### src/rtl/adc_trigger_fifo.sv
// rtl/adc_trigger_fifo.sv - ADC comparator sampler plus single-clock count-word FIFO
// Level is a register; flags decode it combinationally so they follow the access edge.
module adc_trigger_fifo #(
  parameter int DATA_W      = 24,
  parameter int DEPTH       = 8,
  parameter int AE_THRESH   = 1,
  parameter int AF_THRESH   = 7,
  parameter int SYNC_STAGES = 1
) (
  input  logic                     clk,
  input  logic                     rst_n,
  input  logic                     adc_comp,
  output logic                     adc_count,
  output logic                     adc_countn,
  input  logic [DATA_W-1:0]        wr_data,
  input  logic                     wr_en,
  input  logic                     rd_en,
  input  logic                     fifo_clear,
  output logic [DATA_W-1:0]        rd_data,
  output logic                     empty,
  output logic                     full,
  output logic                     almost_empty,
  output logic                     almost_full,
  output logic [$clog2(DEPTH):0]   level
);

  localparam int PW = $clog2(DEPTH);
  localparam int LW = PW + 1;
  localparam logic [LW-1:0] ONE_L   = LW'(1);
  localparam logic [LW-1:0] DEPTH_L = LW'(DEPTH);
  localparam logic [LW-1:0] AE_L    = LW'(AE_THRESH);
  localparam logic [LW-1:0] AF_L    = LW'(AF_THRESH);

  logic [SYNC_STAGES-1:0] sync_q, sync_d;
  logic                   countn_q, countn_d;

  logic [DATA_W-1:0] mem [DEPTH];
  logic [LW-1:0]     wr_ptr_q, wr_ptr_d;
  logic [LW-1:0]     rd_ptr_q, rd_ptr_d;
  logic [LW-1:0]     level_q, level_d;
  logic [DATA_W-1:0] rd_data_q, rd_data_d;
  logic              wr_ok, rd_ok;

  // The complement is taken from the next value so both outputs flip on the same edge.
  always_comb begin
    sync_d    = '0;
    sync_d[0] = adc_comp;
    for (int i = 1; i < SYNC_STAGES; i++) begin
      sync_d[i] = sync_q[i-1];
    end
    countn_d = ~sync_d[SYNC_STAGES-1];
  end

  always_ff @(posedge clk or negedge rst_n) begin
    if (!rst_n) begin
      sync_q   <= '0;
      countn_q <= 1'b1;
    end else begin
      sync_q   <= sync_d;
      countn_q <= countn_d;
    end
  end

  assign adc_count  = sync_q[SYNC_STAGES-1];
  assign adc_countn = countn_q;

  assign empty        = (level_q == '0);
  assign full         = (level_q == DEPTH_L);
  assign almost_empty = (level_q <= AE_L);
  assign almost_full  = (level_q >= AF_L);
  assign level        = level_q;
  assign rd_data      = rd_data_q;

  // Acceptance uses the pre-edge flags, so a write at full is refused even alongside a read.
  assign wr_ok = wr_en && !full;
  assign rd_ok = rd_en && !empty;

  always_comb begin
    wr_ptr_d  = wr_ptr_q;
    rd_ptr_d  = rd_ptr_q;
    level_d   = level_q;
    rd_data_d = rd_data_q;
    if (fifo_clear) begin
      wr_ptr_d = '0;
      rd_ptr_d = '0;
      level_d  = '0;
    end else begin
      if (wr_ok) begin
        wr_ptr_d = wr_ptr_q + ONE_L;
      end
      if (rd_ok) begin
        rd_ptr_d  = rd_ptr_q + ONE_L;
        rd_data_d = mem[rd_ptr_q[PW-1:0]];
      end
      case ({wr_ok, rd_ok})
        2'b10:   level_d = level_q + ONE_L;
        2'b01:   level_d = level_q - ONE_L;
        default: level_d = level_q;
      endcase
    end
  end

  always_ff @(posedge clk or negedge rst_n) begin
    if (!rst_n) begin
      wr_ptr_q  <= '0;
      rd_ptr_q  <= '0;
      level_q   <= '0;
      rd_data_q <= '0;
    end else begin
      wr_ptr_q  <= wr_ptr_d;
      rd_ptr_q  <= rd_ptr_d;
      level_q   <= level_d;
      rd_data_q <= rd_data_d;
    end
  end

  always_ff @(posedge clk) begin
    if (wr_ok && !fifo_clear) begin
      mem[wr_ptr_q[PW-1:0]] <= wr_data;
    end
  end

endmodule

### config.mk
export PLATFORM = asap7
export DESIGN_NAME = adc_trigger_fifo
export DESIGN_NICKNAME = d
export VERILOG_FILES = /design/src/rtl/adc_trigger_fifo.sv
export SDC_FILE = /design/constraint.sdc
export NUM_CORES = 1
export LEC_CHECK = 0
export ABC_AREA = 1
export BUFFER_PORTS_ARGS = -buffer_cell BUFx2_ASAP7_75t_R
export CAP_MARGIN = 20
export CORE_MARGIN = 2.5
export CORE_UTILIZATION = 42
export CORNER = BC
export CTS_CLUSTER_DIAMETER = 30
export DETAILED_ROUTE_END_ITERATION = 10
export SLEW_MARGIN = 20
export SYNTH_ARGS = -nofsm -noshare
export SYNTH_HDL_FRONTEND = slang
export SYNTH_SLANG_ARGS = --single-unit
### constraint.sdc
# times in ps, capacitances in fF
create_clock -name clk -period 210 [get_ports clk]
set_clock_uncertainty 20 [all_clocks]
set_input_delay 10.5 -clock clk [delete_from_list [all_inputs] [get_ports clk]]
set_output_delay 10.5 -clock clk [all_outputs]
set_load 1 [all_outputs]
==> summary.txt, run 1 <==
Placed design
  – Port bufs: 63
  – Detailed Place HPWL: 2.55 mm
  – Dpl ws: -23.6 ps
  – RD Place Congestion: 0.535

STA
  – Endpoints failing hold: 0
  – Fin crit period: 233 ps
  – Setup Viol. Count Final: 220
  – Fmax: 4290 MHz
  – Worst slew pin tran: 98.4 ps
  – Relative slew margins: 69.2%
  – Final Max Slew Viols: 0
  – RSZ-0062 raised after global routing: true
  – Final period util: 111%
  – Setup ws final: -22.9 ps
  – Setup TNS: -2648 ps
  – Hold slack: 4.78 ps

Run status
  – Violated checks: setup timing
  – Outcome: complete, but fails checks

Floorplan
  – Starting Density: 43.0%
  – Die Ht: 25.4 um
  – Row cnt: 74
  – DIE AREA: 645 sq um
  – Ports: 64
  – Chip width: 25.4 um
  – Core area: 407 sq um

Synthesis
  – Synth top area share: 32.0%
  – Synth cell types: 30
  – Synth Instances: 1304
  – Synthesized area per cell: 0.134 sq um
  – Leading area contributor after synthesis: DFFHQNx1
  – Syn Std Cell Area: 175 sq um
  – Seq/Total Area, Yosys: 39.8%
  – Synth Warn #: 1
  – Seq cells post-synth: 228
  – Top post-synthesis cells by area: DFFHQNx1 (32%), NAND2x1 (12%), AO21x1 (9.2%)

Detailed routing
  – DRC viols: 0
  – Number of detailed-route iterations in the first pass: 4
  – Avg Vias per Cell: 7.00
  – Initial DRC count: 224
  – Total Wirelength: 4.29 mm
  – Detailed-route via count: 12700
  – DRT antenna net count: 0
  – Routed len/inst: 2.37 um

Clock tree
  – Clk Latency, worst-skew pair: 75 ps
  – Sink Count: 228
  – Clock buffer depth: 3
  – Root buffer cell: BUFx4
  – CTS tree: built
  – TritonCTS Buffers: 28
  – H-tree depth: 1
  – CTS clk-pin slew, worst paths: 12 ps

Final layout
  – Most frequent cells in the layout: BUFx2 (244), DFFHQNx1 (192), AO21x1 (183)
  – Share of layout cells above drive strength 1: 41.9%
  – Commonest non-fill, non-tap cell in the layout: BUFx2
  – Nets: 1673
  – FF+latch area: 69.6 sq um
  – ANT cells: 0
  – Multi-input gate area: 97.2 sq um
  – Filler cells: 2097
  – Final core occ: 55.5%
  – Area delta synth->final: 29.1%

Worst setup path
  – CP required: 255 ps
  – Critical path peak fanout: 9
  – Critical path class: register to register
  – WP data arrival: 278 ps
  – Setup crit end kind: register
  – Reg2reg start: level[3]
  – CP startpoint: level[3]
  – Crit start category: register

Worst hold path
  – Worst Hold Class: primary input to register
  – Min-delay src: rd_en

Pwr
  – Peak supply drop: 8.92 mV
  – Total power divided by cell area: 30700 nW/um^2
  – Power Total: 6.92 mW
  – Lkg Pwr: 161 nW

Global routing
  – Total grt overflow: 0
  – Largest net degree at the start of global routing: 78
  – First-pass GRT wire length: 6.38 mm
  – Gr usage total: 7.63%
  – Vias in the first global route: 11400

Job
  – Max-cap viol count: 0
[registers in the layout (all words and copies together) (netlist names)]
signal,count
adc_count,1
wr_ptr_q,3
rd_ptr_q,3
mem,192
rd_data,24
adc_countn,1
level,4
[per-layer routing]
| metal | vias to the layer above | part of all wire [%] | GRT usage (%) | routed length [um] |
|---|---|---|---|---|
| M1 | 4900 | - | - | - |
| M2 | 7144 | 41 | 18.7 | 1760 |
| M3 | 564 | 48 | 15.1 | 2050 |
| M4 | 85 | 9.1 | 1.78 | 391 |
| M5 | 0 | 2.1 | 1.34 | 90 |
| M6 | 0 | 0 | 0 | 0 |
| M7 | - | 0 | 0 | 0 |
[repair_timing]
item,CTS,global route
hold endpoints to repair,264,0
pin swaps,48,47
setup buffers,23,29
gates resized for setup,87,91
hold buffers,175,0
cloned,13,10
setup endpoints to repair,219,229
[synth_stat cells]
library cell and count:
DFFASRHQNx1 36, AND3x1 7, BUFx4 3, XOR2x2 6, INVx4 1, NOR2x1 55, BUFx3 11, TIEHIx1 1
INVx1 81, XNOR2x2 2, NAND2x1 248, NAND3x1 98, BUFx12f 2, AOI211x1 14, NAND2x2 3, NOR3x1 1
DFFHQNx1 192, OA211x2 1, AND2x2 21, NOR2x2 2, AOI21x1 42, OAI21x1 77, AO22x1 1, OA21x2 106
AO21x1 183, BUFx6f 15, INVx2 2, NOR3x2 1, BUFx4f 4, BUFx2 88
[cells by family (layout without fill, tap and decap cells)]
kind of cell,count (synthesis),in the layout,synth area share [%]
DFF,228,228,39.8
and+or+nand+nor,436,436,26.2
buffers and inverters,207,533,8.36
xor gates and xnor gates,8,8,0.734
other,1,36,0.0250
AOI/OAI and AO/OA,424,424,24.8
[path summary, 6_finish.rpt]
| kind | end | slack (ps) | cells past startpoint |
|---|---|---|---|
| min in group asynchronous | adc_count | 11 | 10 |
| max in group asynchronous | rd_data[7] | 105 | 11 |
| hold reg to reg | mem[1][1] | 22 | 2 |
| setup reg to reg | mem[5][9] | -23 | 10 |
| hold / removal | rd_ptr_q[2] | 5 | 9 |
| setup / recovery | mem[5][9] | -23 | 10 |
[metrics by stage]
step / instance area [sq um] / std cells
4_1_cts: 217 / 1783
5_1_grt: 226 / 1813
6_report: 226 / 1813
3_3_place_gp: 189 / 1523
2_1_floorplan: 182 / 1339
3_5_place_dp: 189 / 1523
[cell type report]
type                    instances  area share (%)
inverters                      84            1.73
flip-flops and latches        228            30.9
clock buffers                  51            3.25
repair buffers                397            18.4
clock inverters                 1          0.0323
well taps                     148            1.91
multi-input cells             868            43.1
tie cells                      36           0.698
[where the power goes]
| group | internal [mW] | switching, mW | leakage (nW) | total, mW |
|---|---|---|---|---|
| combinational | 1.41 | 1.48 | 124 | 2.89 |
| sequential | 2.30 | 0.272 | 30.8 | 2.57 |
| clock | 0.857 | 0.609 | 6.14 | 1.47 |
| total | 4.56 | 2.36 | 161 | 6.92 |
[worst max-delay path: stages (launching register included)]
cell	delay, ps
DFFASRHQNx1	51
INVx4	10
NAND2x2	8
OAI21x1	11
BUFx6f	16
NOR3x2	15
BUFx6f	22
NAND2x2	16
BUFx12f	18
NAND2x1	11
NAND2x1	9
No activity file was read; power rests on OpenSTA's default activity.
==> run 2: changes to the inputs <==
- clock period: 210 -> 230 ps (I/O delays scaled with it)
==> summary.txt, run 2 (same netlist as run 1, synthesis figures left out) <==
Placed design
  – Placed Area: 183 sq um (was 189 sq um)
  – Detailed Place HPWL: 2.40 mm (was 2.55 mm)
  – Placed cell count: 1497 (was 1523)
  – RD Place Congestion: 0.534 (was 0.535)
  – Port bufs: 63 (unchanged)

Pwr
  – Logic pwr share: 38.7% (was 41.7%)
  – Reg power frac: 38.8% (was 37.1%)
  – Cell-internal power: 3.97 mW (was 4.56 mW)
  – Switch share: 33.5% (was 34.1%)
  – Clk pwr share: 22.5% (was 21.2%)
  – P_sw: 2.00 mW (was 2.36 mW)
  – Power Total: 5.97 mW (was 6.92 mW)
  – Peak supply drop: 9.40 mV (was 8.92 mV)
  – Total power divided by cell area: 29200 nW/um^2 (was 30700 nW/um^2)
  – Lkg Pwr: 130 nW (was 161 nW)

Detailed routing
  – Avg Vias per Cell: 6.92 (was 7.00)
  – DRC viols: 0 (unchanged)
  – Detailed-route via count: 12000 (was 12700)
  – Number of detailed-route iterations in the first pass: 4 (unchanged)
  – Initial DRC count: 167 (was 224)
  – Total Wirelength: 3.84 mm (was 4.29 mm)
  – DRT antenna net count: 0 (unchanged)
  – Routed len/inst: 2.22 um (was 2.37 um)

STA
  – Final Max Slew Viols: 0 (unchanged)
  – Worst slew pin tran: 104 ps (was 98.4 ps)
  – Fin crit period: 227 ps (was 233 ps)
  – RSZ-0062 raised after global routing: true (unchanged)
  – Endpoints failing hold: 0 (unchanged)
  – Final period util: 98.6% (was 111%)
  – Setup Viol. Count Final: 0 (was 220)
  – Relative slew margins: 67.6% (was 69.2%)
  – Setup TNS: 0 ps (was -2648 ps)
  – Fmax: 4410 MHz (was 4290 MHz)

Worst setup path
  – CP startpoint: level[3] (unchanged)
  – Reg2reg start: level[3] (unchanged)
  – Slowest cell on crit path: DFFASRHQNx1 (unchanged)
  – Crit-path cells: INVx4 -> NAND2x2 -> OAI21x1 -> BUFx3 -> XOR2x2 -> BUFx2 -> XOR2x2 -> NOR2x1 (was INVx4 -> NAND2x2 -> OAI21x1 -> BUFx6f -> NOR3x2 -> BUFx6f -> NAND2x2 -> BUFx12f -> NAND2x1 -> NAND2x1)
  – Crit path top cell by count: XOR2x2
  – Crit start category: register (unchanged)
  – Buf/Inv on CP: 3 (was 4)
  – Critical path peak fanout: 8 (was 9)
  – CP delay by family, top: buffers and inverters (unchanged)
  – CP required: 268 ps (was 255 ps)
  – CP Depth: 8 (was 10)
  – WP data arrival: 265 ps (was 278 ps)
  – Reg-to-reg slack, setup: 3 ps (was -23 ps)
  – Critical path class: register to register (unchanged)
  – Worst setup path end: level[0] (was mem[5][9])
  – Setup crit end kind: register (unchanged)
  – Capture point of the worst reg-to-reg path: level[0] (was mem[5][9])
  – Crit-path max cell delay: 51 ps (about the same)
  – Reg2reg path depth: 8 (was 10)

Final layout
  – Most frequent cells in the layout: NAND2x1 (244), BUFx2 (242), DFFHQNx1 (192) (was BUFx2 (244), DFFHQNx1 (192), AO21x1 (183))
  – ANT cells: 0 (unchanged)
  – Filler cells: 2109 (was 2097)
  – Nets: 1592 (was 1673)
  – Share of layout cells above drive strength 1: 32.8% (was 41.9%)
  – Area delta synth->final: 16.9% (was 29.1%)
  – Final instance area: 204 sq um (was 226 sq um)
  – Max reg flops: 192 (unchanged)
  – Non-Filler Instances: 1728 (was 1813)
  – Commonest non-fill, non-tap cell in the layout: NAND2x1 (was BUFx2)
  – Final core occ: 50.3% (was 55.5%)

Floorplan
  – Row cnt: 74 (unchanged)
  – Starting Density: 43.0% (unchanged)
  – Ports: 64 (unchanged)
  – DIE AREA: 645 sq um (unchanged)
  – Die Ht: 25.4 um (unchanged)
  – Chip width: 25.4 um (unchanged)
  – Core area: 407 sq um (unchanged)

Clock tree
  – TritonCTS Buffers: 29 (was 28)
  – Clock buffer depth: 3 (unchanged)
  – CTS clk-pin slew, worst paths: 12 ps (about the same)
  – Sink Count: 228 (unchanged)
  – H-tree depth: 1 (unchanged)
  – Clk Latency, worst-skew pair: 74 ps (was 75 ps)
  – Root buffer cell: BUFx4 (unchanged)
  – CTS tree: built (unchanged)

Global routing
  – Vias in the first global route: 10900 (was 11400)
  – First-pass GRT wire length: 5.95 mm (was 6.38 mm)
  – Gr usage total: 7.02% (was 7.63%)
  – Largest net degree at the start of global routing: 67 (was 78)
  – Total grt overflow: 0 (unchanged)

Run status
  – Outcome: complete, no violations (was complete, but fails checks)

Worst hold path
  – Worst Hold Class: primary input to register (unchanged)
  – Hold Path Stages: 7 (was 9)

Job
  – Max-cap viol count: 0 (unchanged)
run 2: worst min-delay path by stage:
stage,from,end,slack [ps]
finish,wr_data[16],mem[4][16],6
global route,wr_data[2],mem[0][2],0.3
CTS,wr_data[15],mem[0][15],0.2
detailed placement,adc_comp,adc_count,-6
global placement,adc_comp,adc_count,-6
floorplan,rst_n,adc_countn,-34
run 2: timing repair:
action,4_1_cts,5_1_grt
endpoints found under the hold margin,264,3
gates cloned,0,2
hold buffers,168,1
resized for setup,2,17
pin swaps,0,11
setup buffers,1,10
endpoints found under the setup margin,3,38
run 2: worst reg2reg max path: stages (launching register included):
cell	delay [ps]
DFFASRHQNx1	51
INVx4	10
NAND2x2	8
OAI21x1	23
BUFx3	28
XOR2x2	28
BUFx2	14
XOR2x2	20
NOR2x1	7
run 2: power groups by stage:
stage               logic [mW]  clock network (mW)  registers [mW]
floorplan                 1.83                   0            2.35
global placement          2.19                   0            2.37
CTS                       2.29                1.37            2.33
global route              2.44                1.42            2.34
detailed placement        2.20                   0            2.37
finish                    2.31                1.35            2.32
run 2: area by class of cell:
type	instances	area (sq um)	share of cell area, %
Multi-Input combinational cell	868	91.0	44.5
Sequential cell	228	69.6	34.1
Timing Repair Buffer	315	26.8	13.1
Clock buffer	49	7.35	3.59
Tap cell	148	4.32	2.11
Inverter	84	3.79	1.85
Tie cell	36	1.57	0.770
run 2: routing by layer:
metal | wire length (um) | track usage, % | up-vias
M7 | 0 | 0 | -
M6 | 0 | 0 | 0
M5 | 89 | 1.40 | 0
M4 | 292 | 1.58 | 89
M3 | 1780 | 13.6 | 438
M2 | 1680 | 17.4 | 6684
M1 | - | - | 4747
run 2: metrics by stage:
step	hold WS [ps]	worst slack [ps]
after CTS	0.223	0.253
final	5.59	3.29
after global placement	-6.30	9.78
after detailed placement	-6.16	6.91
after global routing	0.281	-1.61
after floorplan	-34.3	0.249
